File: config.mk
export PLATFORM = asap7
export DESIGN_NAME = uart_rx_control
export DESIGN_NICKNAME = d
export VERILOG_FILES = /design/src/rtl/uart_rx_control.sv
export SDC_FILE = /design/constraint.sdc
export NUM_CORES = 1
export LEC_CHECK = 0
export BUFFER_PORTS_ARGS = -buffer_cell BUFx2_ASAP7_75t_R
export CORE_UTILIZATION = 64
export CORNER = WC
export CTS_CLUSTER_DIAMETER = 20
export DETAILED_ROUTE_END_ITERATION = 7
export PLACE_DENSITY = 0.93
export REMOVE_ABC_BUFFERS = 1
export SYNTH_ARGS = -nofsm -noshare
export SYNTH_HDL_FRONTEND = slang
export SYNTH_SLANG_ARGS = --single-unit
File: constraint.sdc
# times in ps, capacitances in fF
create_clock -name clk -period 1360 [get_ports clk]
set_input_delay 68 -clock clk [delete_from_list [all_inputs] [get_ports clk]]
set_output_delay 68 -clock clk [all_outputs]
set_load 1 [all_outputs]
File: src/rtl/uart_rx_control.sv
// UART 8N1 receiver control: synchronises the serial pin, times mid-bit samples
// from a clock divider and reports each byte with a done or framing-error pulse.
module uart_rx_control #(
   parameter int unsigned BPS_DIV  = 5208,
   parameter int unsigned HALF_DIV = BPS_DIV / 2
) (
   input  logic       clk,
   input  logic       rstn,
   input  logic       rx_en_sig,
   input  logic       rx_pin_in,
   output logic [7:0] rx_data,
   output logic       rx_done_sig,
   output logic       frame_err_sig,
   output logic       rx_busy
);

   localparam int unsigned CW = (BPS_DIV > 1) ? $clog2(BPS_DIV) : 1;
   localparam logic [CW-1:0] CNT_LAST = CW'(BPS_DIV - 1);
   localparam logic [CW-1:0] CNT_HALF = CW'(HALF_DIV - 1);

   typedef enum logic [1:0] {
      IDLE  = 2'd0,
      START = 2'd1,
      DATA  = 2'd2,
      STOP  = 2'd3
   } state_t;

   state_t        state_q, state_d;
   logic          rx_meta_q, rx_sync_q, rx_prev_q;
   logic [CW-1:0] cnt_q, cnt_d;
   logic [2:0]    bit_idx_q, bit_idx_d;
   logic [7:0]    shift_q, shift_d;
   logic [7:0]    data_q, data_d;
   logic          done_q, done_d;
   logic          ferr_q, ferr_d;
   logic          fall_edge;

   // Edge detection works only on the synchronised copy of the pin.
   assign fall_edge = rx_prev_q & ~rx_sync_q;

   always_ff @(posedge clk or negedge rstn) begin
      if (!rstn) begin
         rx_meta_q <= 1'b1;
         rx_sync_q <= 1'b1;
         rx_prev_q <= 1'b1;
         state_q   <= IDLE;
         cnt_q     <= '0;
         bit_idx_q <= '0;
         shift_q   <= '0;
         data_q    <= '0;
         done_q    <= 1'b0;
         ferr_q    <= 1'b0;
      end else begin
         rx_meta_q <= rx_pin_in;
         rx_sync_q <= rx_meta_q;
         rx_prev_q <= rx_sync_q;
         state_q   <= state_d;
         cnt_q     <= cnt_d;
         bit_idx_q <= bit_idx_d;
         shift_q   <= shift_d;
         data_q    <= data_d;
         done_q    <= done_d;
         ferr_q    <= ferr_d;
      end
   end

   always_comb begin
      state_d   = state_q;
      cnt_d     = (cnt_q == CNT_LAST) ? '0 : cnt_q + 1'b1;
      bit_idx_d = bit_idx_q;
      shift_d   = shift_q;
      data_d    = data_q;
      done_d    = 1'b0;
      ferr_d    = 1'b0;

      unique case (state_q)
         IDLE: begin
            cnt_d = '0;
            if (rx_en_sig && fall_edge) begin
               state_d = START;
            end
         end
         START: begin
            if (cnt_q == CNT_HALF) begin
               cnt_d = '0;
               if (rx_sync_q) begin
                  state_d = IDLE;
               end else begin
                  state_d   = DATA;
                  bit_idx_d = '0;
               end
            end
         end
         DATA: begin
            if (cnt_q == CNT_LAST) begin
               shift_d   = {rx_sync_q, shift_q[7:1]};
               bit_idx_d = bit_idx_q + 3'd1;
               if (bit_idx_q == 3'd7) begin
                  state_d = STOP;
               end
            end
         end
         STOP: begin
            if (cnt_q == CNT_LAST) begin
               state_d = IDLE;
               cnt_d   = '0;
               if (rx_sync_q) begin
                  data_d = shift_q;
                  done_d = 1'b1;
               end else begin
                  ferr_d = 1'b1;
               end
            end
         end
         default: begin
            state_d = IDLE;
            cnt_d   = '0;
         end
      endcase

      // Disable overrides everything above: partial frame dropped, no pulses.
      if (!rx_en_sig && state_q != IDLE) begin
         state_d = IDLE;
         cnt_d   = '0;
         data_d  = data_q;
         done_d  = 1'b0;
         ferr_d  = 1'b0;
      end
   end

   assign rx_data       = data_q;
   assign rx_done_sig   = done_q;
   assign frame_err_sig = ferr_q;
   assign rx_busy       = (state_q != IDLE);

endmodule

* Word-level counts from Yosys, hierarchy flattened
Cells that the tools add are included.
Word-level totals: register bits 39, latch bits 0, bits in writable memories 0, memory bits (read-only) 0, input port bits 4, output and inout port bits 11, word-level logic and storage cells 64, memories kept 0
Operators by class: $add $sub $neg 2, multipliers 0, div/mod/pow operators 0, magnitude comparators 0, equal/unequal tests 14, shift operators 0, mux-type cells 25, bitwise gates (word level) 3, reduce and logical (&&, ||, !) cells 10
Operator list (number):
- $mux 13 | 4
- $pmux 13 s3 | 1
- $ne 3x3->1 const B | 5
- $mux 2 | 7
- $add 13x1->13 const B | 1
- $eq 13x12->1 const B | 1
- $eq 13x13->1 const B | 1
- $mux 3 | 3
- $mux 1 | 8
- $pmux 2 s4 | 1
- $reduce_and 4->1 | 2
- $ne 2x2->1 const B | 3
- $pmux 3 s2 | 1
- $reduce_and 5->1 | 1
- $eq 2x2->1 const B | 2
- $reduce_bool 2->1 | 2
- $add 3x1->3 const B | 1
- $eq 3x3->1 const B | 1
- $eq 2x1->1 const B | 1
- $logic_and 1x1->1 | 2
- $logic_not 2->1 | 1
- $not 1->1 | 2
- $reduce_and 2->1 | 1
- $and 1x1->1 | 1
- $logic_not 1->1 | 1

* Depth between registers and ports, before layout
Gate-level depths: netlist of the first run.
depth in word-level cells 6, gate-level depth with buffers 7, mapped depth without buffers 5

* Least setup slack after synthesis of the first run
No wires, ideal clock.
path type flip-flop to flip-flop, start register cnt_q[1], end register cnt_q[12], library setup time 33.1 ps, arrival time 452.6 ps, data required time 1326.9 ps, slack 874.3 ps, cell stages (with the launch flop) 6, path buffers 0, clock period less this slack 485.7 ps, path through DFFASRHQNx1 -> OR5x1 -> OR4x1 -> OR5x1 -> XOR2x2 -> AND2x4
Between the ends: cells in the longest elaborated chain, start to end 5, elaborated cells on any way between the ends 8, those cells by class add/sub (1); eq/ne (2); mux (5)
RTL lines:
- from (decl) | RTL line 30 | logic [CW-1:0] cnt_q, cnt_d;
- from (signal assigned) | RTL line 58 | cnt_q <= cnt_d;
- $add 13x1->13 or $eq 13x13->1 (tied branches) | RTL line 69, 104
- $mux 13 | RTL line 69 | cnt_d = (cnt_q == CNT_LAST) ? '0 : cnt_q + 1'b1;
- $mux 13, on equally long branches | RTL line 104, 84
- $pmux 13 s3 (*) | RTL line 76 | unique case (state_q)
- $mux 13 (*) | RTL line 122 | if (!rx_en_sig && state_q != IDLE) begin
- via cnt_d[12] | RTL line 30
The timed path passes the listed nets; every way through them passes the cells marked *. A chain may end at the register's enable or synchronous reset.

* Worst setup path in the final report of the first run
start register cnt_q[0], end register shift_q[7]
Between the ends: cells in the longest elaborated chain, start to end 2
RTL lines:
- $eq 13x13->1 | RTL line 95 | if (cnt_q == CNT_LAST) begin
- $reduce_and 2->1 (no source line)
- to (signal assigned) | RTL line 60 | shift_q <= shift_d;
- to (decl) | RTL line 32 | logic [7:0] shift_q, shift_d;
Every way passes these cells.

==> metrics.csv, run 1 <==
metric,value,unit
cts_resized,0,
cts_root_buf,BUFx2,
path_class,flop to flop,
crit_path_max_incr_delay,132,ps
nets,242,
final_cell_mix,"DFFASRHQNx1 (39), TIEHIx1 (39), BUFx2 (23), INVx1 (21), NAND2x1 (19)",
cts_made_buffers,5,
setup_viol,0,
fmax,1910,MHz
cts_buffer_depth,2,
total_power,50.1,uW
ctsHoldBuffers,2,
max_cap_violations,0,
core-area,42.3,um2
fillCellCount,195,
tightest_slew,150,ps
drive_gt1_share,31.4,%
synthToLayoutAreaGrowth,17.0,%
first_pass_iters,3,
rows,24,
wl_per_cell,1.41,um
portBuffers,14,
yosys_warnings,1,
h-tree-depth,2,
max-vdd-ir-drop,0.430,mV
drt-total-wl,404,um
utilization,77.2,%
regToRegStartpoint,cnt_q[0]$_DFF_PN0_,
gp_congestion,0.498,
crit_top_cell,OR3x1,
postCtsSetupRepairBufs,0,
cp_data_required_time,1404,ps
ioPinCount,15,
drv_slew,0,
fin_ws,836,ps
clkSlewWorstSetupHoldPaths,55,ps
track_usage,7.38,%
finalCritPeriodShare,38.5,%
reg2reg_depth,5,
drt_iter0_drc,46,
clkLatencyLatePin,79,ps
die_x,8.61,um
worstHoldPathType,input port to asynchronous set/reset pin,
pre_cts_slack,849,ps
clock_sinks,39,
synth_cell_type_count,24,
grt-ovfl-total,0,
crit_path_cell_trace,OR3x1 > OR5x1 > OR3x1 > AND2x2 > AOI21x1,
cts_tree,built,
avgViaCountPerCell,6.10,
r2r_end,shift_q[7]$_DFFE_PN0P_,
status,"finished, final reports clean",
dpl.hpwl,301,um
path_max_fanout,11,
syn_area_per_cell,0.156,um2
finClkSkew,8.78,ps
crit_arrival,568,ps
via_count,1751,
start_util,66.0,%
powerDensity,1530,mW/mm2
grt_pass1_vias,1622,
antenna_cells,0,
netlist_area,27.9,um2
drc,0,
die_h,8.61,um
ant_nets,0,
yosysSeqAreaShare,52.9,%
cp-start-kind,flop,
endpoint_kind,flop,
r2r_slack,836,ps
power_leakage,309,nW
rsz0062_at_grt,false,
dieArea,74.1,um2
min_period,524,ps
finalSetupTns,0,ps
slowest_stage,DFFASRHQNx1,
hold_viol_final,0,
synthCells,179,
grt_first_pass_wirelength,712,um
synth.ff_latch_count,39,
grt_max_degree,24,
slew_headroom,53.0,%
==> metrics by stage <==
stage | hold slack [ps] | cells | instance area [um2]
floorplan | 25.2 | 213 | 29.1
global placement | 67.6 | 276 | 31.6
detailed placement | 71.1 | 276 | 31.6
CTS | 4.20 | 286 | 32.6
global route | 12.0 | 287 | 32.7
finish | 13.7 | 287 | 32.7
==> worst max-delay path by stage <==
stage                                   to  cells after the start          startpoint
floorplan              cnt_q[12]$_DFF_PN0_                      5  cnt_q[1]$_DFF_PN0_
global placement    shift_q[6]$_DFFE_PN0P_                      5  cnt_q[0]$_DFF_PN0_
detailed placement  shift_q[4]$_DFFE_PN0P_                      5  cnt_q[0]$_DFF_PN0_
CTS                 shift_q[4]$_DFFE_PN0P_                      5  cnt_q[0]$_DFF_PN0_
global route        shift_q[5]$_DFFE_PN0P_                      5  cnt_q[0]$_DFF_PN0_
finish              shift_q[7]$_DFFE_PN0P_                      5  cnt_q[0]$_DFF_PN0_
==> synthesized netlist by cell type (all sizes together) <==
master | number | area, um2
AND3 | 12 | 1.09
AOI21 | 10 | 1.17
DFFASRHQN | 39 | 14.8
BUF | 4 | 0.452
XOR2 | 5 | 0.802
NAND2 | 19 | 1.66
NOR2 | 2 | 0.175
INV | 21 | 0.919
AND2 | 16 | 1.57
AO21 | 5 | 0.437
OR5 | 6 | 0.700
OR3 | 4 | 0.350
OA211 | 3 | 0.350
OA21 | 15 | 1.53
AND4 | 1 | 0.102
NOR3 | 1 | 0.292
OAI21 | 4 | 0.467
OR4 | 5 | 0.510
TIEHI | 1 | 0.0437
OR2 | 6 | 0.525
==> cell families after synthesis <==
family,count (synthesis),share of synthesized area (%)
compound gates,37,14.1
buf+inv,25,4.91
flops,39,52.9
other cells,1,0.157
xor+xnor,5,2.87
simple gates,72,25.0
==> layer usage <==
layer,vias up,GRT usage (%),wire [um]
M7,-,0,0
M6,0,0,0
M5,0,3.28,12
M4,14,1.59,29
M3,91,14.6,214
M2,971,16.7,148
M1,675,-,-
==> state kept, by name, summed over array words and instances (netlist names) <==
register,cells
bit_idx_q,3
cnt_q,13
frame_err_sig,1
rx_data,8
rx_done_sig,1
rx_meta_q,1
rx_prev_q,1
rx_sync_q,1
shift_q,8
state_q,2
==> critical path: cells and delay by family (launching register included) <==
kind / cells / cell delay [ps]
AND/OR/NAND/NOR: 4 / 335
AO/OA/AOI/OAI: 1 / 20
flip-flops: 1 / 132
==> area by class of cell <==
class	instances	area [um2]	share of cell area, %
Clock buffer	7	0.744	2.28
Clock inverter	1	0.0729	0.223
Inverter	21	0.919	2.81
Multi-Input combinational cell	114	11.7	35.9
Sequential cell	39	14.8	45.2
Tap cell	48	1.40	4.28
Tie cell	39	1.71	5.22
Timing Repair Buffer	18	1.31	4.02
==> power by group <==
group / leakage, nW / total, mW / internal (mW) / switching, mW
Clock: 13.3 / 0.0159 / 0.00754 / 0.00833
Combinational: 217 / 0.0133 / 0.00663 / 0.00648
Sequential: 78.9 / 0.0209 / 0.0188 / 0.00207
Total: 309 / 0.0501 / 0.0330 / 0.0169
Note: power is estimated with default switching activity, not from simulation.
==> inputs of run 2 (changes only) <==
--- a/config.mk
+++ b/config.mk
@@ -6,11 +6,11 @@
 export NUM_CORES = 1
 export LEC_CHECK = 0
 export BUFFER_PORTS_ARGS = -buffer_cell BUFx2_ASAP7_75t_R
-export CORE_UTILIZATION = 64
+export CORE_UTILIZATION = 60
 export CORNER = WC
 export CTS_CLUSTER_DIAMETER = 20
 export DETAILED_ROUTE_END_ITERATION = 7
-export PLACE_DENSITY = 0.93
+export PLACE_DENSITY = 0.88
 export REMOVE_ABC_BUFFERS = 1
 export SYNTH_ARGS = -nofsm -noshare
 export SYNTH_HDL_FRONTEND = slang
==> constraint.sdc (replaced) <==
# times in ps, capacitances in fF
create_clock -name clk -period 550 [get_ports clk]
set_input_delay 27.5 -clock clk [delete_from_list [all_inputs] [get_ports clk]]
set_output_delay 27.5 -clock clk [all_outputs]
set_load 1 [all_outputs]
==> metrics.csv, run 2 (synthesized netlist as in run 1, its figures left out) <==
metric,value,unit,change
status,"finished, final reports clean",,
start_util,63.9,%,-2.1 points
clkLatencyLatePin,80,ps,about the same
hold_end,cnt_q[2]$_DFF_PN0_,,
antenna_cells,0,,unchanged
internal_power,81.5,uW,+150%
utilization,75.0,%,-2.1 points
grt-ovfl-total,0,,unchanged
regToRegStartpoint,cnt_q[1]$_DFF_PN0_,,
avgViaCountPerCell,6.13,,+0.44%
ant_nets,0,,unchanged
worstHoldPathType,input port to flop,,
dieArea,77.8,um2,+5.1%
endpoint_kind,flop,,
cts_tree,built,,
clock_sinks,39,,unchanged
rsz0062_at_grt,false,,
max_cap_violations,0,,unchanged
cts_buffer_depth,2,,unchanged
drt_iter0_drc,16,,-65%
pre_cts_slack,45.9,ps,-803 ps
rows,24,,unchanged
finClkSkew,8.84,ps,+0.0575 ps
finalSetupTns,0,ps,unchanged
setup_viol,0,,unchanged
r2r_end,cnt_q[12]$_DFF_PN0_,,
top_register,cnt_q,,
reg2reg_depth,5,,unchanged
fmax,1930,MHz,+1.4%
clkSlewWorstSetupHoldPaths,54,ps,about the same
synthToLayoutAreaGrowth,17.5,%,
path_max_fanout,5,,-6
p_seq_share,41.8,%,about the same
finalCritPeriodShare,94.0,%,+55 points
dpl.hpwl,296,um,-1.6%
die_x,8.82,um,+2.5%
fin_ws,33.2,ps,-803 ps
first_pass_iters,3,,unchanged
powerDensity,3780,mW/mm2,+150%
cts_root_buf,BUFx2,,
cp-start-kind,flop,,
r2r_slack,33,ps,-803 ps
wl_per_cell,1.39,um,-1.2%
holdPathStages,3,,
tightest_slew,269,ps,+119 ps
track_usage,6.93,%,-0.45 points
slew_headroom,15.8,%,-37 points
drv_slew,0,,unchanged
hold_slack,2.81,ps,-10.8 ps
cts_made_buffers,5,,unchanged
largest_reg_flops,13,,unchanged
nets,244,,+0.83%
crit_arrival,571,ps,+2 ps
gp_congestion,0.514,,+3.2%
drc,0,,unchanged
drive_gt1_share,32.0,%,+0.57 points
drt-total-wl,402,um,-0.50%
core-area,43.7,um2,+3.3%
postCtsSetupRepairBufs,0,,unchanged
die_h,8.82,um,+2.5%
h-tree-depth,2,,unchanged
p_clk_share,31.9,%,+0.2 points
min_period,517,ps,-7.29 ps
grt_max_degree,40,,+67%
max-vdd-ir-drop,1.11,mV,+160%
via_count,1771,,+1.1%
ctsHoldBuffers,4,,+2
path_class,flop to flop,,
portBuffers,14,,unchanged
grt_pass1_vias,1616,,-0.37%
final_cell_mix,"DFFASRHQNx1 (39), TIEHIx1 (39), BUFx2 (25), INVx1 (21), NAND2x1 (19)",,
share_comb_of_total_power,26.3,%,-0.3 points
grt_first_pass_wirelength,691,um,-2.9%
power_leakage,313,nW,+1.2%
cts_resized,0,,unchanged
hold_path_startpoint,rx_en_sig,,
cp_data_required_time,604,ps,-800 ps
total_power,124,uW,+150%
swShare,34.0,%,+0.32 points
ioPinCount,15,,unchanged
hold_viol_final,0,,unchanged
power_switching,42.1,uW,+150%
[run 2: layer usage]
layer  wire (um)  GRT usage [%]  up-vias
M1             -              -      679
M2           149           15.3      993
M3           209           13.7       83
M4            31           2.24       16
M5            11           2.73        0
M6             0              0        0
M7             0              0        -
[run 2: final cells by class]
cell class	instances	area [um2]
clock buffer	7	0.744
clock inverter	1	0.0729
fill	230	10.9
inverter	21	0.919
multi-input combinational	114	11.7
sequential	39	14.8
tap	48	1.40
tie	39	1.71
timing repair buffer	20	1.46
[run 2: metrics by stage]
step	cells	cell area (um2)
after floorplan	213	29.1
after global placement	277	31.7
after detailed placement	277	31.7
after CTS	289	32.8
after global routing	289	32.8
final	289	32.8
[run 2: worst max path at each step]
stage / cells past startpoint / slack, ps / start / end
after CTS: 5 / 36 / cnt_q[1]$_DFF_PN0_ / cnt_q[12]$_DFF_PN0_
after global placement: 5 / 51 / cnt_q[1]$_DFF_PN0_ / cnt_q[12]$_DFF_PN0_
after floorplan: 5 / 64 / cnt_q[1]$_DFF_PN0_ / cnt_q[12]$_DFF_PN0_
after detailed placement: 5 / 46 / cnt_q[1]$_DFF_PN0_ / cnt_q[12]$_DFF_PN0_
final: 5 / 33 / cnt_q[1]$_DFF_PN0_ / cnt_q[12]$_DFF_PN0_
after global routing: 5 / 24 / cnt_q[0]$_DFF_PN0_ / shift_q[7]$_DFFE_PN0P_
[run 2: critical path, cell delays in order, from the launching register on]
cell,delay [ps]
DFFASRHQNx1,126
OR5x1,104
OR4x1,88
OR5x1,87
XOR2x2,57
AND2x4,27
[run 2: power groups by stage]
stage | sequential, mW | clock [mW] | combinational (mW)
after global placement | 0.0530 | 0 | 0.0319
after CTS | 0.0516 | 0.0397 | 0.0325
after global routing | 0.0520 | 0.0416 | 0.0345
final | 0.0518 | 0.0395 | 0.0326
after detailed placement | 0.0531 | 0 | 0.0320
after floorplan | 0.0523 | 0 | 0.0264
